$ cat src/rtl/sprite_pkg.sv
// Shared raster constants, colour type and brightness scaling
// for the scaled sprite renderer.
package sprite_pkg;

  localparam int H_ACTIVE = 640;
  localparam int V_ACTIVE = 480;
  localparam int H_TOTAL  = 800;
  localparam int V_TOTAL  = 525;

  typedef struct packed {
    logic [3:0] r;
    logic [3:0] g;
    logic [3:0] b;
  } rgb444_t;

  // Full scale (15) adds c>>3 back to offset the /16 truncation.
  function automatic logic [3:0] fade_ch(
    input logic [3:0] c,
    input logic [3:0] f
  );
    logic [7:0] p;
    p = {4'd0, c} * {4'd0, f};
    return p[7:4] + ((f == 4'hF) ? {3'd0, c[3]} : 4'd0);
  endfunction

  function automatic rgb444_t fade_rgb(
    input rgb444_t    c,
    input logic [3:0] f
  );
    rgb444_t o;
    o.r = fade_ch(c.r, f);
    o.g = fade_ch(c.g, f);
    o.b = fade_ch(c.b, f);
    return o;
  endfunction

endpackage

$ cat src/rtl/scaled_sprite_renderer_dda_axis.sv
// One scaling axis: error-accumulator stepping of a source index,
// giving floor(k*SRC/DST) after k steps, saturating at SRC-1.
module dda_axis
  import sprite_pkg::*;
#(
  parameter int SRC = 185,
  parameter int DST = 640,
  parameter int IW  = 8
) (
  input  logic          clk_i,
  input  logic          rst_i,
  input  logic          start_i,
  input  logic          step_i,
  output logic [IW-1:0] idx_o,
  output logic          stepped_o
);

  localparam int AW = $clog2(SRC + DST);

  logic [AW-1:0] acc_q, acc_d, acc_sum;
  logic [IW-1:0] idx_q, idx_d;

  // idx_o is the value for the current sample, state keeps it
  always_comb begin
    acc_sum   = acc_q + AW'(SRC);
    acc_d     = acc_q;
    idx_d     = idx_q;
    stepped_o = 1'b0;
    if (start_i) begin
      acc_d = '0;
      idx_d = '0;
    end else if (step_i) begin
      if (acc_sum >= AW'(DST)) begin
        acc_d = acc_sum - AW'(DST);
        if (idx_q != IW'(SRC - 1)) begin
          idx_d     = idx_q + 1'b1;
          stepped_o = 1'b1;
        end
      end else begin
        acc_d = acc_sum;
      end
    end
  end

  assign idx_o = idx_d;

  always_ff @(posedge clk_i or posedge rst_i) begin
    if (rst_i) begin
      acc_q <= '0;
      idx_q <= '0;
    end else begin
      acc_q <= acc_d;
      idx_q <= idx_d;
    end
  end

endmodule

$ cat src/rtl/scaled_sprite_renderer.sv
// Scales a palettised ROM image into a screen window with
// transparency key, background pass-through and fade.
module scaled_sprite_renderer
  import sprite_pkg::*;
#(
  parameter int SRC_W     = 185,
  parameter int SRC_H     = 131,
  parameter int DST_W     = 640,
  parameter int DST_H     = 480,
  parameter int IDX_W     = 3,
  parameter int ADDR_W    = 15,
  parameter int TRANS_IDX = 0
) (
  input  logic              vga_clk,
  input  logic              reset,
  input  logic [9:0]        DrawX,
  input  logic [9:0]        DrawY,
  input  logic              blank,
  input  logic [9:0]        win_x0,
  input  logic [9:0]        win_y0,
  input  logic              trans_en,
  input  logic [3:0]        fade,
  input  logic [11:0]       bg_rgb,
  output logic [ADDR_W-1:0] rom_addr,
  input  logic [IDX_W-1:0]  rom_q,
  output logic [IDX_W-1:0]  pal_index,
  input  logic [11:0]       pal_rgb,
  output logic [3:0]        red,
  output logic [3:0]        green,
  output logic [3:0]        blue,
  output logic              sprite_hit
);

  localparam int XW = (SRC_W > 1) ? $clog2(SRC_W) : 1;
  localparam int YW = (SRC_H > 1) ? $clog2(SRC_H) : 1;

  logic [9:0]        wx_q, wx_d, wy_q, wy_d;
  logic [3:0]        fade_q, fade_d;
  logic [9:0]        y_q;
  logic              yv_q;
  logic [ADDR_W-1:0] row_q, row_d, addr_q, addr_d;
  logic              v0_q, in0_q, v1_q, in1_q;
  rgb444_t           rgb_q, rgb_d;
  logic              hit_q, hit_d;

  logic              frame_start, line_chg;
  logic [9:0]        inx, iny;
  logic              in_x, in_y, x_start;
  logic              y_start, y_step, y_stepped, x_stepped;
  logic [XW-1:0]     src_x;
  logic [YW-1:0]     src_y;
  logic              unused;

  // Window/fade take effect on the frame-start pixel itself
  assign frame_start = (DrawX == 10'd0) && (DrawY == 10'd0);
  assign wx_d   = frame_start ? win_x0 : wx_q;
  assign wy_d   = frame_start ? win_y0 : wy_q;
  assign fade_d = frame_start ? fade : fade_q;

  assign inx  = DrawX - wx_d;
  assign iny  = DrawY - wy_d;
  assign in_x = {1'b0, inx} < 11'(DST_W);
  assign in_y = {1'b0, iny} < 11'(DST_H);

  assign x_start  = (inx == 10'd0);
  assign line_chg = yv_q && (DrawY != y_q);
  assign y_start  = line_chg && (iny == 10'd0);
  assign y_step   = line_chg && in_y;

  dda_axis #(
    .SRC (SRC_W),
    .DST (DST_W),
    .IW  (XW)
  ) u_dda_x (
    .clk_i     (vga_clk),
    .rst_i     (reset),
    .start_i   (x_start),
    .step_i    (in_x),
    .idx_o     (src_x),
    .stepped_o (x_stepped)
  );

  dda_axis #(
    .SRC (SRC_H),
    .DST (DST_H),
    .IW  (YW)
  ) u_dda_y (
    .clk_i     (vga_clk),
    .rst_i     (reset),
    .start_i   (y_start),
    .step_i    (y_step),
    .idx_o     (src_y),
    .stepped_o (y_stepped)
  );

  assign unused = ^{src_y, x_stepped};

  // Row base follows src_y by repeated addition of the row pitch
  always_comb begin
    row_d = row_q;
    if (y_start) begin
      row_d = '0;
    end else if (y_stepped) begin
      row_d = row_q + ADDR_W'(SRC_W);
    end
    addr_d = row_d + ADDR_W'(src_x);
  end

  assign rom_addr  = addr_q;
  assign pal_index = rom_q;

  always_comb begin
    rgb_d = '0;
    hit_d = 1'b0;
    if (v1_q) begin
      if (!in1_q || (trans_en && rom_q == IDX_W'(TRANS_IDX))) begin
        rgb_d = rgb444_t'(bg_rgb);
      end else begin
        rgb_d = fade_rgb(rgb444_t'(pal_rgb), fade_q);
        hit_d = 1'b1;
      end
    end
  end

  always_ff @(posedge vga_clk or posedge reset) begin
    if (reset) begin
      wx_q   <= '0;
      wy_q   <= '0;
      fade_q <= 4'hF;
      y_q    <= '0;
      yv_q   <= 1'b0;
      row_q  <= '0;
      addr_q <= '0;
      v0_q   <= 1'b0;
      in0_q  <= 1'b0;
      v1_q   <= 1'b0;
      in1_q  <= 1'b0;
      rgb_q  <= '0;
      hit_q  <= 1'b0;
    end else begin
      wx_q   <= wx_d;
      wy_q   <= wy_d;
      fade_q <= fade_d;
      y_q    <= DrawY;
      yv_q   <= 1'b1;
      row_q  <= row_d;
      addr_q <= addr_d;
      v0_q   <= blank;
      in0_q  <= in_x && in_y;
      v1_q   <= v0_q;
      in1_q  <= in0_q;
      rgb_q  <= rgb_d;
      hit_q  <= hit_d;
    end
  end

  assign red        = rgb_q.r;
  assign green      = rgb_q.g;
  assign blue       = rgb_q.b;
  assign sprite_hit = hit_q;

endmodule

$ cat config.mk
export PLATFORM = asap7
export DESIGN_NAME = scaled_sprite_renderer
export DESIGN_NICKNAME = d
export VERILOG_FILES = /design/src/rtl/sprite_pkg.sv /design/src/rtl/scaled_sprite_renderer_dda_axis.sv /design/src/rtl/scaled_sprite_renderer.sv
export SDC_FILE = /design/constraint.sdc
export NUM_CORES = 1
export LEC_CHECK = 0
export BUFFER_PORTS_ARGS = -buffer_cell BUFx2_ASAP7_75t_R
export CELL_PAD_IN_SITES_DETAIL_PLACEMENT = 1
export CELL_PAD_IN_SITES_GLOBAL_PLACEMENT = 2
export CORE_ASPECT_RATIO = 0.7
export CORE_MARGIN = 0.5
export CORE_UTILIZATION = 36
export CORNER = BC
export DETAILED_ROUTE_END_ITERATION = 10
export PLACE_DENSITY = 0.86
export SYNTH_ARGS = -nofsm -noshare
export SYNTH_HDL_FRONTEND = slang
export SYNTH_SLANG_ARGS = --single-unit
$ cat constraint.sdc
# times in ps, capacitances in fF
create_clock -name vga_clk -period 600 [get_ports vga_clk]
set_input_delay 60 -clock vga_clk [delete_from_list [all_inputs] [get_ports vga_clk]]
set_output_delay 60 -clock vga_clk [all_outputs]
set_load 3 [all_outputs]
==> flow_summary.json, run 1 <==
{
  "setup_viol": 0,
  "grt_pass1_wl_um": 4416,
  "numPortBuffers": 105,
  "yosys_warnings": 1,
  "critPathMaxFanout": 19,
  "fin_hold_ws_ps": 12.58,
  "slowest_stage": "OR2x2",
  "timing.rr.start": "u_dda_y.acc_q[0]",
  "rrSetupSlack_ps": 90,
  "synthDistinctLibCells": 44,
  "first_pass_iters": 3,
  "crit_path_start": "DrawX[3]",
  "period_share_pct": 89.42,
  "synth_compound_area_share_pct": 22.30,
  "drt-m2-wl_um": 1264,
  "crit_required_ps": 640,
  "die_w_um": 23.59,
  "layout_common_cells": "INVx1, TIEHIx1, DFFASRHQNx1, BUFx2, AO21x1",
  "setup_tns_ps": 0,
  "final-hold-violation-count": 0,
  "synth_area_leaders": "DFFASRHQNx1, XNOR2x2, AO21x1, INVx1, AND3x1",
  "route.vias.total": 9452,
  "gp_congestion": 0.5354,
  "synth_area_um2": 128.6,
  "hp-start": "blank",
  "drcViolationCount": 0,
  "drv_cap": 0,
  "cts-buffers-inserted": 17,
  "period_needed_ps": 536.5,
  "vias_per_cell": 7.182,
  "wl_um": 2765,
  "slowest_delay_ps": 37,
  "power_w": 0.001629,
  "first_iter_violations": 251,
  "ant_nets": 0,
  "cp-end-kind": "flip-flop",
  "synth_area_leader_cell": "DFFASRHQNx1",
  "hp-class": "in -> reg",
  "cts_sinks": 118,
  "initial_utilization_pct": 36.47,
  "yosys.area_share.adder_pct": 3.684,
  "clkLatencyLatePin_ps": 60,
  "fin_nets": 1274,
  "grt_pass1_vias": 8773,
  "wl_m3_um": 1237,
  "cts_tree": "done",
  "critPathTopFamily": "compound AO/OA/AOI/OAI gates",
  "crit_chain": "BUFx2 -> OR4x1 -> OR2x2 -> BUFx3 -> OR3x1 -> AO33x2 -> AO22x1 -> AO211x2 -> OA211x2 -> AO31x2 -> OR3x1 -> XNOR2x2 -> NOR2x1 -> FAx1 -> INVx1 -> FAx1 -> INVx1 -> OA31x2 -> OA31x2 -> MAJx2 -> MAJx2 -> AOI22x1 -> OR4x1 -> XNOR2x1",
  "timing.fmax_ghz": 1.864,
  "worst_setup_path_start_kind": "input pin",
  "cts_max_path_buffers": 2,
  "drive_gt1_share_pct": 36.75,
  "power_density_nw_per_um2": 10740,
  "synth.ff_latch_count": 118,
  "criticalPathCategory": "in -> reg",
  "peakVddDrop_mv": 3.400,
  "die_h_um": 16.81,
  "io_pins": 106,
  "wl_per_cell_um": 2.101,
  "grt_overflow": 0,
  "rows": 58,
  "grtUsageTotal_pct": 8.644,
  "crit_buf_inv": 4,
  "arrival_ps": 577,
  "synthSimpleGateAreaFrac_pct": 22.96,
  "area.growth.synth_to_final_pct": 17.93,
  "synth_comb_area_leader": "simple AND/OR/NAND/NOR gates",
  "cts_root_buf": "BUFx8",
  "drv_slew": 0,
  "diodes": 0,
  "synthCells": 957,
  "final_common_cell": "INVx1",
  "leakagePower_nw": 89.02,
  "htree_num_levels": 4,
  "worst_pin_slew_ps": 222.2,
  "avgSynthCellArea_um2": 0.1344,
  "synth_top_area_share_pct": 34.78,
  "ys_seq_area_share_pct": 34.78,
  "place_hpwl_um": 2181,
  "synth_ff_type": "DFFASRHQNx1",
  "coreArea_um2": 352.6,
  "clk_pin_slew_ps": 9,
  "grt_max_degree": 77,
  "rsz0062_at_grt": "no",
  "status": "finished clean",
  "m4_length_um": 219,
  "die_area_um2": 396.7,
  "fill_cells": 2231,
  "synthArstFlopShare_pct": 100.0,
  "synth_xor_area_share_pct": 8.990,
  "maxSlewHeadroom_pct": 30.56,
  "clock_skew_ps": 5.898
}
-- state kept, by name, indices dropped and copies added, names as in the netlist --
signal,cells
in1_q,1
wx_q,10
v1_q,1
blue,4
row_q,15
red,4
wy_q,10
u_dda_y.idx_q,8
in0_q,1
rom_addr,15
sprite_hit,1
y_q,10
u_dda_x.idx_q,8
u_dda_y.acc_q,10
yv_q,1
v0_q,1
green,4
u_dda_x.acc_q,10
fade_q,4
-- what timing repair did --
item	CTS	global route
hold endpoints to repair	1	0
setup buffers	0	0
hold buffers	1	0
gates resized for setup	0	0
-- synthesized netlist by cell type (6+ instances only) --
master and count:
INVx1 126, XOR2x2 28, OA31x2 8, AND3x1 59, AND4x1 14, MAJx2 19
AO22x1 8, OR4x1 21, DFFASRHQNx1 118, OA21x2 41, AO211x2 6, AND2x2 56
NOR3x1 7, AOI21x1 14, OR2x2 18, FAx1 11, BUFx2 38, AO21x1 67
OA211x2 34, OR3x1 46, XNOR2x2 43, AO32x1 12, OAI21x1 25, NAND2x1 50
NOR2x1 37
-- layout make-up --
class                           count  area [um^2]  share of cell area [%]
Clock buffer                       27        7.100                   4.681
Clock inverter                      4       0.3353                  0.2211
Inverter                          128        5.657                   3.730
Multi-Input combinational cell    664        74.50                   49.12
Sequential cell                   118        44.73                   29.49
Tap cell                          116        3.383                   2.230
Tie cell                          119        5.205                   3.432
Timing Repair Buffer              140        10.76                   7.094
-- path summary, 6_finish.rpt --
kind | end | cells after the start
max | rom_addr[11] | 24
min | v0_q | 2
max reg2reg | rom_addr[11] | 21
min reg2reg | v1_q | 1
max in group asynchronous | u_dda_x.acc_q[9] | 3
min in group asynchronous | red[3] | 2
-- metrics by stage --
| stage | util [%] | instances | instance area [um^2] | worst slack (ps) |
|---|---|---|---|---|
| after floorplan | - | 1075 | 133.8 | 11.04 |
| after global placement | 40.88 | 1284 | 144.2 | 15.13 |
| after detailed placement | 40.88 | 1284 | 144.2 | 9.749 |
| after CTS | 43.01 | 1316 | 151.7 | 69.00 |
| after global routing | 43.01 | 1316 | 151.7 | 50.48 |
| final | 43.01 | 1316 | 151.7 | 63.48 |
-- power by group --
part           total (W)  leakage, nW  internal, W  switching (W)
logic           0.000666         67.9     0.000349       0.000316
registers       0.000477         13.9     0.000396      0.0000810
clock network   0.000486         7.27     0.000338       0.000148
-- logic make-up after synthesis --
| group | after synthesis |
|---|---|
| XOR/XNOR | 72 |
| other | 1 |
| buffers and inverters | 174 |
| AO/OA/AOI/OAI | 243 |
| adder cells (fa/ha/maj) | 30 |
| flip-flops | 118 |
| AND/OR/NAND/NOR | 319 |
-- per-layer routing --
metal	track usage [%]	share of wire [%]
M4	2.395	7.9
M6	0	0
M2	23.01	46
M5	1.655	1.6
M3	15.55	45
M7	0	0
(Power assumes the default switching activity.)
==> run 2, diff against run 1 <==
Settings changed: CELL_PAD_IN_SITES_DETAIL_PLACEMENT 1 to default, CELL_PAD_IN_SITES_GLOBAL_PLACEMENT 2 to default, CORE_UTILIZATION 36 to 50, PLACE_DENSITY 0.86 to 0.81.
==> run 2 against run 1 <==
Hold slack got worse by 5.7 ps. Wire length fell by 11%. Core utilization rose by 16 points. Sequential power barely moved. Largest power group unchanged. Sequential share of layout area rose by 0.62 points. Die area fell by 27%. Design area fell by 2.1%. Global-route usage rose by 1.8 points. Flip-flop and latch count did not move.
==> flow_summary.json, run 2 (synthesis results as in run 1) <==
{
  "cts_setup_buffers": 0,
  "grt_pass1_vias": 8512,
  "fin_nets": 1270,
  "drive_gt1_share_pct": 36.59,
  "coreArea_um2": 252.9,
  "seq_power_share_pct": 32.1,
  "hp-class": "in -> reg",
  "ant_nets": 0,
  "timing.rr.start": "u_dda_y.acc_q[0]",
  "peakVddDrop_mv": 3.488,
  "worst_setup_path_start_kind": "input pin",
  "die_w_um": 20.17,
  "numPortBuffers": 105,
  "switching_share_pct": 35.74,
  "vias_per_cell": 7.347,
  "final_common_cell": "INVx1",
  "timing.fmax_ghz": 1.872,
  "status": "finished clean",
  "hold_buffers": 1,
  "clkLatencyLatePin_ps": 64,
  "drcViolationCount": 0,
  "leakagePower_nw": 86.23,
  "cts_resized": 0,
  "period_share_pct": 89.01,
  "final-hold-violation-count": 0,
  "register_area_um2": 44.73,
  "grt_overflow": 0,
  "htree_num_levels": 4,
  "reg2regPathDepth": 21,
  "combPwrFrac_pct": 44.6,
  "r2r-end": "rom_addr[11]",
  "whs_endpoint": "v0_q",
  "layout_common_cells": "INVx1, TIEHIx1, DFFASRHQNx1, BUFx2, AO21x1",
  "clk_pin_slew_ps": 11,
  "route.vias.total": 9515,
  "crit_required_ps": 645,
  "p_sw_w": 0.0005298,
  "power_w": 0.001482,
  "hold_depth": 2,
  "wl_um": 2461,
  "cp-end-kind": "flip-flop",
  "setup_tns_ps": 0,
  "criticalPathCategory": "in -> reg",
  "fin_hold_ws_ps": 6.911,
  "crit_buf_inv": 4,
  "hp-start": "blank",
  "fill_cells": 1253,
  "rrSetupSlack_ps": 89,
  "die_area_um2": 290.8,
  "first_pass_iters": 4,
  "slowest_stage": "OR4x1",
  "diodes": 0,
  "initial_utilization_pct": 50.85,
  "grt_max_degree": 64,
  "intPower_w": 0.0009523,
  "power_density_nw_per_um2": 9977,
  "grt_pass1_wl_um": 4003,
  "cts-buffers-inserted": 17,
  "cts_sinks": 118,
  "grtUsageTotal_pct": 10.47,
  "setup_viol": 0,
  "area.growth.synth_to_final_pct": 15.51,
  "period_needed_ps": 534.1,
  "drv_slew": 0,
  "rsz0062_at_grt": "no",
  "arrival_ps": 579,
  "slowest_delay_ps": 39,
  "critPathMaxFanout": 9,
  "wl_per_cell_um": 1.900,
  "worst_pin_slew_ps": 151.4,
  "gp_congestion": 0.5764,
  "first_iter_violations": 259,
  "cts_root_buf": "BUFx4",
  "critPathTopFamily": "simple AND/OR/NAND/NOR gates",
  "io_pins": 106,
  "multi_input_area_um2": 74.50,
  "clock_skew_ps": 4.713,
  "maxSlewHeadroom_pct": 52.68,
  "die_h_um": 14.42,
  "place_hpwl_um": 1939,
  "drv_cap": 0,
  "clock_power_share_pct": 23.3,
  "cts_tree": "done",
  "cts_max_path_buffers": 2,
  "rows": 49
}
run 2: cell types whose count changed in the layout (fill, tap and decap cells not counted), sizes merged:
cell	change
BUF	-9
INV	+6
run 2: layout make-up:
cell class	instances	share of cell area [%]
Timing Repair Buffer	136	7.047
Tie cell	119	3.504
Inverter	128	3.808
Tap cell	98	1.924
Multi-Input combinational cell	664	50.15
Sequential cell	118	30.11
Clock buffer	22	2.905
Clock inverter	10	0.5496
run 2: how the worst max path moves through the flow:
stage	cells after the start	from	slack, ps	to
5_1_grt	25	DrawX[7]	54	rom_addr[11]
3_3_place_gp	25	DrawY[6]	14	rom_addr[11]
6_report	25	DrawX[7]	66	rom_addr[11]
4_1_cts	25	DrawX[7]	69	rom_addr[11]
3_5_place_dp	25	DrawX[7]	8	rom_addr[11]
2_1_floorplan	25	DrawY[8]	11	rom_addr[11]
run 2: layer usage:
metal / vias to the layer above / wire, um / GRT usage [%]
M6: 0 / 0 / 0
M2: 5216 / 941 / 26.63
M4: 59 / 317 / 3.672
M5: 0 / 33 / 1.673
M7: - / 0 / 0
M3: 640 / 1168 / 19.55
M1: 3600 / - / -
run 2: power groups by stage:
stage	clock [W]	sequential [W]	combinational (W)
6_report	0.000345	0.000476	0.000661
5_1_grt	0.000360	0.000482	0.000689
4_1_cts	0.000349	0.000476	0.000661
3_5_place_dp	0	0.000480	0.000661
3_3_place_gp	0	0.000480	0.000651
2_1_floorplan	0	0.000467	0.000588
run 2: metrics by stage:
step	instance area (um^2)	util (%)	setup slack (ps)	instances
2_1_floorplan	133.8	-	11.04	1075
3_3_place_gp	143.4	56.68	13.66	1262
3_5_place_dp	143.4	56.68	8.366	1262
4_1_cts	148.6	58.74	69.37	1295
5_1_grt	148.6	58.74	53.67	1295
6_report	148.6	58.74	65.93	1295
run 2: worst register-to-register path, stage by stage (launching register included):
cell and delay (ps):
DFFASRHQNx1 54, AO21x1 36, OR4x1 41, OA21x2 25
OR3x1 23, AOI21x1 16, AO21x1 19, AO31x2 23
OR3x1 21, AND3x1 27, AND2x2 20, FAx1 16
INVx1 14, FAx1 15, INVx1 13, OA31x2 23
OA31x2 22, MAJx2 19, MAJx2 20, AOI22x1 9
OR4x1 31, XNOR2x1 10
